<file path="src/rtl/seg7_scan_driver_if.sv">
// Display-side bundle between a data producer and the seven-segment scan
// driver: the producer writes the display word and masks, the driver
// returns the anode/segment pins and scan status.
interface seg7_scan_driver_if #(
    parameter int DIGITS = 8
);
    localparam int IDX_W = $clog2(DIGITS);

    logic                  load;
    logic [4*DIGITS-1:0]   data;
    logic [DIGITS-1:0]     dp;
    logic [DIGITS-1:0]     blank;
    logic                  lz_en;
    logic [DIGITS-1:0]     an;
    logic [7:0]            seg;
    logic [IDX_W-1:0]      scan_idx;
    logic                  frame_tick;

    // Producer side: supplies what to show, observes the scan.
    modport master (
        output load, data, dp, blank, lz_en,
        input  an, seg, scan_idx, frame_tick
    );

    // Driver side: consumes the display word, drives the pins.
    modport slave (
        input  load, data, dp, blank, lz_en,
        output an, seg, scan_idx, frame_tick
    );
endinterface

</file>
<file path="src/rtl/seg7_scan_driver.sv">
// Time-multiplexed common-anode seven-segment driver. A divider sets the
// slot length; each slot starts with a dead time (all anodes off) to avoid
// ghosting, then lights one digit. All pin outputs are registered.
module seg7_scan_driver #(
    parameter int DIGITS       = 8,
    parameter int SCAN_CYCLES  = 100000,
    parameter int GHOST_CYCLES = 1000
) (
    input  logic                clk,
    input  logic                rst,
    seg7_scan_driver_if.slave   disp_if
);
    localparam int IDX_W = $clog2(DIGITS);
    localparam int DIV_W = $clog2(SCAN_CYCLES);

    localparam logic [DIV_W-1:0] DIV_LAST  = DIV_W'(SCAN_CYCLES - 1);
    localparam logic [DIV_W-1:0] GHOST_LIM = DIV_W'(GHOST_CYCLES);
    localparam logic [IDX_W-1:0] IDX_LAST  = IDX_W'(DIGITS - 1);
    localparam bit               HAS_GHOST = (GHOST_CYCLES > 0);

    // Active-low g..a pattern for one hex nibble.
    function automatic logic [6:0] hex_to_seg(input logic [3:0] nib);
        logic [6:0] pat;
        case (nib)
            4'h0:    pat = 7'h40;
            4'h1:    pat = 7'h79;
            4'h2:    pat = 7'h24;
            4'h3:    pat = 7'h30;
            4'h4:    pat = 7'h19;
            4'h5:    pat = 7'h12;
            4'h6:    pat = 7'h02;
            4'h7:    pat = 7'h78;
            4'h8:    pat = 7'h00;
            4'h9:    pat = 7'h10;
            4'hA:    pat = 7'h08;
            4'hB:    pat = 7'h03;
            4'hC:    pat = 7'h46;
            4'hD:    pat = 7'h21;
            4'hE:    pat = 7'h06;
            default: pat = 7'h0E;
        endcase
        return pat;
    endfunction

    // Scan state
    logic [DIV_W-1:0]    div_q, div_d;
    logic [IDX_W-1:0]    idx_q, idx_d;

    // Shadow copy of the display word and masks
    logic [4*DIGITS-1:0] shadow_data_q, shadow_data_d;
    logic [DIGITS-1:0]   shadow_dp_q, shadow_dp_d;
    logic [DIGITS-1:0]   shadow_blank_q, shadow_blank_d;

    // Registered pin outputs
    logic [DIGITS-1:0]   an_q, an_d;
    logic [7:0]          seg_q, seg_d;
    logic [IDX_W-1:0]    scan_idx_q, scan_idx_d;
    logic                frame_tick_q, frame_tick_d;

    // Per-digit views of the (next) shadow word. The output stage reads the
    // next-state shadow so a load shows up on the very next output update,
    // including when it coincides with a slot change.
    logic [3:0]          nib [DIGITS];
    logic [DIGITS-1:0]   upper_zero;

    generate
        for (genvar gi = 0; gi < DIGITS; gi++) begin : g_digit
            assign nib[gi]        = shadow_data_d[4*gi +: 4];
            // Digit gi and everything to its left are zero.
            assign upper_zero[gi] = (shadow_data_d[4*DIGITS-1 : 4*gi] == '0);
        end
    endgenerate

    logic terminal;
    logic ghost;
    logic dark;

    // Next-state logic for divider, digit index, shadows and pin outputs.
    always_comb begin
        shadow_data_d  = disp_if.load ? disp_if.data  : shadow_data_q;
        shadow_dp_d    = disp_if.load ? disp_if.dp    : shadow_dp_q;
        shadow_blank_d = disp_if.load ? disp_if.blank : shadow_blank_q;

        terminal = (div_q == DIV_LAST);
        div_d    = terminal ? '0 : div_q + 1'b1;
        idx_d    = idx_q;
        if (terminal) begin
            idx_d = (idx_q == IDX_LAST) ? '0 : idx_q + 1'b1;
        end

        ghost = HAS_GHOST && (div_q < GHOST_LIM);
        // Digit 0 is exempt from suppression so an all-zero word still reads "0".
        dark  = shadow_blank_d[idx_q] ||
                (disp_if.lz_en && (idx_q != '0) && upper_zero[idx_q]);

        if (ghost || dark) begin
            an_d  = '1;
            seg_d = 8'hFF;
        end else begin
            an_d  = ~(DIGITS'(1) << idx_q);
            seg_d = {~shadow_dp_d[idx_q], hex_to_seg(nib[idx_q])};
        end

        scan_idx_d   = idx_q;
        frame_tick_d = terminal && (idx_q == IDX_LAST);
    end

    // State and output registers; reset wins over everything, including load.
    always_ff @(posedge clk) begin
        if (rst) begin
            div_q          <= '0;
            idx_q          <= '0;
            shadow_data_q  <= '0;
            shadow_dp_q    <= '0;
            shadow_blank_q <= '0;
            an_q           <= '1;
            seg_q          <= 8'hFF;
            scan_idx_q     <= '0;
            frame_tick_q   <= 1'b0;
        end else begin
            div_q          <= div_d;
            idx_q          <= idx_d;
            shadow_data_q  <= shadow_data_d;
            shadow_dp_q    <= shadow_dp_d;
            shadow_blank_q <= shadow_blank_d;
            an_q           <= an_d;
            seg_q          <= seg_d;
            scan_idx_q     <= scan_idx_d;
            frame_tick_q   <= frame_tick_d;
        end
    end

    assign disp_if.an         = an_q;
    assign disp_if.seg        = seg_q;
    assign disp_if.scan_idx   = scan_idx_q;
    assign disp_if.frame_tick = frame_tick_q;

endmodule

</file>
<file path="src/flat_wrapper.sv">
// flat-port wrapper written by rule: the top's interface ports become plain ports
module seg7_scan_driver_flat 
#(
    parameter int DIGITS       = 8,
    parameter int SCAN_CYCLES  = 100000,
    parameter int GHOST_CYCLES = 1000
)
  (clk, rst, disp_if_load, disp_if_data, disp_if_dp, disp_if_blank, disp_if_lz_en, disp_if_an, disp_if_seg, disp_if_scan_idx, disp_if_frame_tick);
  seg7_scan_driver_if #(.DIGITS(DIGITS)) disp_if_i ();
  input  logic clk;
  input  logic rst;
  input wire logic [$bits(disp_if_i.load)-1:0] disp_if_load;
  input wire logic [$bits(disp_if_i.data)-1:0] disp_if_data;
  input wire logic [$bits(disp_if_i.dp)-1:0] disp_if_dp;
  input wire logic [$bits(disp_if_i.blank)-1:0] disp_if_blank;
  input wire logic [$bits(disp_if_i.lz_en)-1:0] disp_if_lz_en;
  output wire logic [$bits(disp_if_i.an)-1:0] disp_if_an;
  output wire logic [$bits(disp_if_i.seg)-1:0] disp_if_seg;
  output wire logic [$bits(disp_if_i.scan_idx)-1:0] disp_if_scan_idx;
  output wire logic [$bits(disp_if_i.frame_tick)-1:0] disp_if_frame_tick;
  assign disp_if_i.load = disp_if_load;
  assign disp_if_i.data = disp_if_data;
  assign disp_if_i.dp = disp_if_dp;
  assign disp_if_i.blank = disp_if_blank;
  assign disp_if_i.lz_en = disp_if_lz_en;
  assign disp_if_an = disp_if_i.an;
  assign disp_if_seg = disp_if_i.seg;
  assign disp_if_scan_idx = disp_if_i.scan_idx;
  assign disp_if_frame_tick = disp_if_i.frame_tick;
  seg7_scan_driver #(.DIGITS(DIGITS), .SCAN_CYCLES(SCAN_CYCLES), .GHOST_CYCLES(GHOST_CYCLES)) u_core (.clk(clk), .rst(rst), .disp_if(disp_if_i));
endmodule
</file>
<file path="config.mk">
export PLATFORM = ihp-sg13g2
export DESIGN_NAME = seg7_scan_driver_flat
export DESIGN_NICKNAME = d
export VERILOG_FILES = /design/src/rtl/seg7_scan_driver_if.sv /design/src/rtl/seg7_scan_driver.sv /design/src/flat_wrapper.sv
export SDC_FILE = /design/constraint.sdc
export NUM_CORES = 1
export LEC_CHECK = 0
export ABC_AREA = 1
export BUFFER_PORTS_ARGS = -buffer_cell sg13g2_buf_4
export CAP_MARGIN = 10
export CORE_MARGIN = 30
export CORE_UTILIZATION = 58
export DETAILED_ROUTE_END_ITERATION = 10
export PLACE_DENSITY = 0.87
export SYNTH_ARGS = -nofsm -noshare
export SYNTH_HDL_FRONTEND = slang
export SYNTH_SLANG_ARGS = --single-unit
</file>
<file path="constraint.sdc">
create_clock -name clk -period 1.79 [get_ports clk]
set_clock_uncertainty 0.1 [all_clocks]
set_input_delay 0.358 -clock clk [delete_from_list [all_inputs] [get_ports clk]]
set_output_delay 0.358 -clock clk [all_outputs]
set_load 0.05 [all_outputs]
</file>
==> results.json, run 1 <==
{
  "netlist_instances": 582,
  "drc": 0,
  "start_kind": "register",
  "dp_hpwl_um": 14100,
  "coreArea_sq_um": 14600,
  "synth_warnings": 1,
  "post-cts-setup-buffers": 0,
  "crit_path_end_kind": "register",
  "slew_violations": 0,
  "drt-pass1-iter-count": 5,
  "die_w_um": 181,
  "fin_ws_ns": 0.139,
  "min_period_ns": 1.65,
  "p_leak_nw": 313,
  "rows": 32,
  "syn_area_sq_um": 8530,
  "sequentialPowerShare": 0.641,
  "post-place-ws_ns": -0.134,
  "final_hold_viol_count": 0,
  "cts_made_buffers": 17,
  "maxCapViolations": 0,
  "vias": 4252,
  "power.internal_mw": 3.50,
  "worst-path-max-fanout": 8,
  "initial_core_util": 0.583,
  "yosysSeqAreaShare": 0.505,
  "final_common_cell": "nand2_1",
  "hold_buffers": 0,
  "hp-class": "in -> reg",
  "drtIter0Drc": 203,
  "wire_per_inst_um": 22.5,
  "wirelength_um": 17500,
  "peakVddDrop_v": 0.00743,
  "tightest_slew_ns": 0.245,
  "fin_util": 0.721,
  "p_comb_frac": 0.075,
  "layout_common_cells": "143 x nand2_1, 93 x nor2_1, 88 x dfrbpq_1, 88 x tiehi, 74 x buf_4",
  "status": "complete, but fails checks",
  "clkPwrFrac": 0.284,
  "grt_usage": 0.0725,
  "cts_tree": "built",
  "maxSlewHeadroom": 0.902,
  "power.net_switching_mw": 0.698,
  "portBuffers": 71,
  "grt_pass1_wl_um": 27400,
  "drv_fanout": 1,
  "power.density_nw_per_um2": 398,
  "ant_nets": 0,
  "grt_pass1_vias": 4262,
  "rsz0062_at_grt": "no",
  "die_y_um": 181,
  "fin_nets": 826,
  "post_route_cells_drive_above_1_share": 0.162,
  "cts_max_level": 4,
  "tap_cells": 0,
  "grt_max_degree": 17,
  "place_congestion": 0.519,
  "cts_resized": 0,
  "finalCritPeriodShare": 0.922,
  "die-area_sq_um": 32900,
  "swShare": 0.166,
  "clock-root-buffer": "buf_4",
  "clock_latency_ns": 0.34,
  "ys_types": 30,
  "setup_viol": 0,
  "syn_to_final_growth_pct": 23.7,
  "pin_count": 72,
  "overflow": 0,
  "avgViaCountPerCell": 5.45,
  "cts_buffer_depth": 2,
  "arrival_ns": 1.76,
  "violations": "max-fanout violations",
  "clock-sinks": 88,
  "fillers": 715,
  "critical_path_required_ns": 1.90,
  "synth-seq-cells": 88,
  "diodes": 0,
  "criticalPathCategory": "reg -> reg",
  "fmax_ghz": 0.606,
  "clk_pin_slew_ns": 0.04,
  "antenna_found_initial": 0,
  "syn_area_per_cell_sq_um": 14.7
}
[critical path, stage by stage, from the launching register on]
cell and delay [ns]:
dfrbpq_1 0.25, nor2_2 0.18, buf_1 0.22, nand2_1 0.09, nand3_1 0.06, nor2b_1 0.04, nor2_1 0.11, buf_1 0.19
nand2_1 0.10, nand2_2 0.05, nand2_1 0.08, nand3_1 0.05
[Yosys cell counts (all sizes together)]
cell type,n,area share
a21oi,38,0.041
and2,15,0.016
buf,22,0.045
dfrbpq,88,0.51
inv,43,0.032
mux2,2,0.0043
nand2,155,0.14
nand2b,20,0.022
nand3,22,0.023
nand3b,1,0.0015
nand4,5,0.0064
nor2,96,0.083
nor2b,11,0.013
nor3,26,0.029
nor4,3,0.0038
o21ai,34,0.036
tiehi,1,0.00085
[state kept, by name (all words and copies together), names as in the netlist]
register                   count
u_core.shadow_dp_q             8
u_core.disp_if.seg             8
u_core.div_q                  17
u_core.shadow_data_q          32
u_core.disp_if.scan_idx        3
u_core.idx_q                   3
u_core.shadow_blank_q          8
u_core.disp_if.an              8
u_core.disp_if.frame_tick      1
[worst paths after layout]
| kind | from | endpoint | slack (ns) | cells past startpoint |
|---|---|---|---|---|
| max | u_core.idx_q[1] | u_core.disp_if.seg[3] | 0.14 | 11 |
| min | rst | u_core.shadow_data_q[22] | 0.09 | 2 |
| max reg2reg | u_core.idx_q[1] | u_core.disp_if.seg[3] | 0.14 | 11 |
| min reg2reg | u_core.div_q[0] | u_core.div_q[0] | 0.20 | 1 |
[power groups by stage]
stage | sequential [mW] | combinational, mW | clock, mW
finish | 2.69 | 0.313 | 1.19
global route | 2.69 | 0.348 | 1.29
CTS | 2.69 | 0.306 | 1.22
detailed placement | 2.72 | 0.304 | 0
global placement | 2.71 | 0.297 | 0
floorplan | 2.71 | 0.205 | 0
[per-layer routing]
layer | track usage | wire (um) | vias up
Metal3 | 0.100 | 6590 | 165
Metal5 | 0 | 27 | -
Metal4 | 0.00280 | 923 | 4
Metal2 | 0.199 | 9980 | 1865
Metal1 | - | - | 2218
[metrics by stage]
stage | hold slack (ns) | instances | cell area, sq um | power, mW | TNS, ns
after CTS | 0.0787 | 780 | 10600 | 4.22 | 0
after global placement | 0.169 | 754 | 10100 | 3.01 | -0.0555
after global routing | 0.0531 | 780 | 10600 | 4.33 | 0
final | 0.0947 | 780 | 10600 | 4.20 | 0
after floorplan | 0.159 | 669 | 9160 | 2.92 | 0
after detailed placement | 0.186 | 755 | 10100 | 3.02 | -1.03
[layout make-up]
class,instances,area (sq um),area share
Sequential cell,88,4310,0.408
Multi-Input combinational cell,428,3560,0.337
Timing Repair Buffer,108,1340,0.127
Tie cell,88,639,0.0605
Clock buffer,17,392,0.0371
Inverter,43,270,0.0256
Clock inverter,8,43.5,0.00413
[cells by family (layout without fill, tap and decap cells)]
logic type,Yosys count,count (layout),synth area share
AOI/OAI and AO/OA,72,72,0.0772
buffers and inverters,65,176,0.0766
DFF,88,88,0.505
muxes,2,2,0.00425
other,1,88,0.000851
and+or+nand+nor,354,354,0.336
Power figures use the tool's default switching activity.
==> inputs of run 2 (changes only) <==
Settings changed: CORE_ASPECT_RATIO from default to 1.25, CORE_UTILIZATION 58 to 55, PLACE_DENSITY 0.87 to 0.84.
==> results.json, run 2 (synthesis gave the netlist of run 1 again) <==
{
  "fillers": 765,
  "crit_buf_inv": 2,
  "setup_viol": 0,
  "layout_common_cells": "143 x nand2_1, 93 x nor2_1, 88 x dfrbpq_1, 88 x tiehi, 73 x buf_4",
  "final_common_cell": "nand2_1",
  "clock-sinks": 88,
  "grt_max_degree": 17,
  "fin_util": 0.701,
  "drc": 0,
  "power.internal_mw": 3.50,
  "cpMaxStageDelayCell": "dfrbpq_1",
  "cts_buffer_depth": 2,
  "power.density_nw_per_um2": 397,
  "clock_latency_ns": 0.35,
  "post-cts-setup-buffers": 0,
  "hp-class": "in -> reg",
  "finalCritPeriodShare": 0.923,
  "critical_path_required_ns": 1.90,
  "grt_pass1_vias": 4140,
  "die_y_um": 199,
  "design_power_total_mw": 4.20,
  "drtIter0Drc": 379,
  "swShare": 0.167,
  "wirelength_um": 17400,
  "final_cells": 783,
  "arrival_ns": 1.77,
  "maxCapViolations": 0,
  "grt_usage": 0.0709,
  "drt-pass1-iter-count": 5,
  "clock-root-buffer": "buf_4",
  "die_w_um": 171,
  "fin_ws_ns": 0.137,
  "tightest_slew_ns": 0.246,
  "whs_ns": 0.0825,
  "cts_tree": "built",
  "finalSetupTns_ns": 0,
  "rows": 36,
  "initial_core_util": 0.565,
  "rsz0062_at_grt": "no",
  "fmax_ghz": 0.605,
  "post_route_cells_drive_above_1_share": 0.161,
  "avgViaCountPerCell": 5.43,
  "final_hold_viol_count": 0,
  "top_regs": "u_core.shadow_data_q (32), u_core.div_q (17)",
  "hold_buffers": 0,
  "diodes": 0,
  "design_area_sq_um": 10600,
  "p_comb_frac": 0.074,
  "status": "complete, but fails checks",
  "largest_reg_flops": 32,
  "portBuffers": 71,
  "post-place-ws_ns": -0.0359,
  "crit_path_end_kind": "register",
  "overflow": 0,
  "dpl_cell_area_sq_um": 10100,
  "p_leak_nw": 337,
  "path_cells": "nor2_2, buf_1, nand2_1, nand2_1, nor3_1, nand3_1, nor2_1, a21oi_2, buf_1, nand3_1",
  "fin_nets": 829,
  "sequentialPowerShare": 0.640,
  "cpPeakStageDelay_ns": 0.28,
  "drv_fanout": 1,
  "pin_count": 72,
  "min_period_ns": 1.65,
  "antenna_found_initial": 0,
  "place_congestion": 0.500,
  "cts_max_level": 4,
  "start_kind": "register",
  "grt_pass1_wl_um": 27000,
  "coreArea_sq_um": 15100,
  "maxSlewHeadroom": 0.902,
  "die-area_sq_um": 34100,
  "power.net_switching_mw": 0.700,
  "criticalPathCategory": "reg -> reg",
  "dp.cells": 758,
  "worst-path-max-fanout": 8,
  "tap_cells": 0,
  "clk_pin_slew_ns": 0.04,
  "peakVddDrop_v": 0.00481,
  "cts_resized": 0,
  "cts_made_buffers": 17,
  "wire_per_inst_um": 22.2,
  "syn_to_final_growth_pct": 23.9,
  "cp_top_family": "simple AND/OR/NAND/NOR gates",
  "violations": "max-fanout violations",
  "ant_nets": 0,
  "dp_hpwl_um": 14300,
  "vias": 4252,
  "slew_violations": 0,
  "top_register": "u_core.shadow_data_q",
  "clkPwrFrac": 0.286
}
## run 2: power by group through the flow
stage | Combinational [mW] | Clock, mW | Sequential (mW)
3_3_place_gp | 0.296 | 0 | 2.71
6_report | 0.311 | 1.20 | 2.69
3_5_place_dp | 0.303 | 0 | 2.72
4_1_cts | 0.305 | 1.22 | 2.69
2_1_floorplan | 0.205 | 0 | 2.71
5_1_grt | 0.346 | 1.30 | 2.69
## run 2: cell type report
class	instances	area, sq um	share of cell area
Sequential cell	88	4310	0.408
Tie cell	88	639	0.0604
Timing Repair Buffer	111	1360	0.128
Inverter	43	270	0.0256
Clock inverter	8	43.5	0.00412
Clock buffer	17	392	0.0371
Multi-Input combinational cell	428	3560	0.337
## run 2: path summary, 6_finish.rpt
kind	to	cells after the start	start	slack, ns
hold reg to reg	u_core.div_q[0]	1	u_core.div_q[0]	0.18
setup / recovery	u_core.disp_if.seg[0]	10	u_core.idx_q[1]	0.14
hold / removal	u_core.idx_q[2]	2	rst	0.08
setup reg to reg	u_core.disp_if.seg[0]	10	u_core.idx_q[1]	0.14
## run 2: worst register-to-register path, delay by kind of cell (launching register included)
| kind | cells | stage delay, ns |
|---|---|---|
| simple gates | 7 | 0.73 |
| flops | 1 | 0.28 |
| buf+inv | 2 | 0.32 |
| compound gates | 1 | 0.09 |
## run 2: layer usage
| layer | vias up | track usage | wire length, um |
|---|---|---|---|
| Metal5 | - | 0 | 16 |
| Metal4 | 2 | 0 | 939 |
| Metal3 | 168 | 0.0898 | 6160 |
| Metal2 | 1858 | 0.207 | 10300 |
| Metal1 | 2224 | - | - |
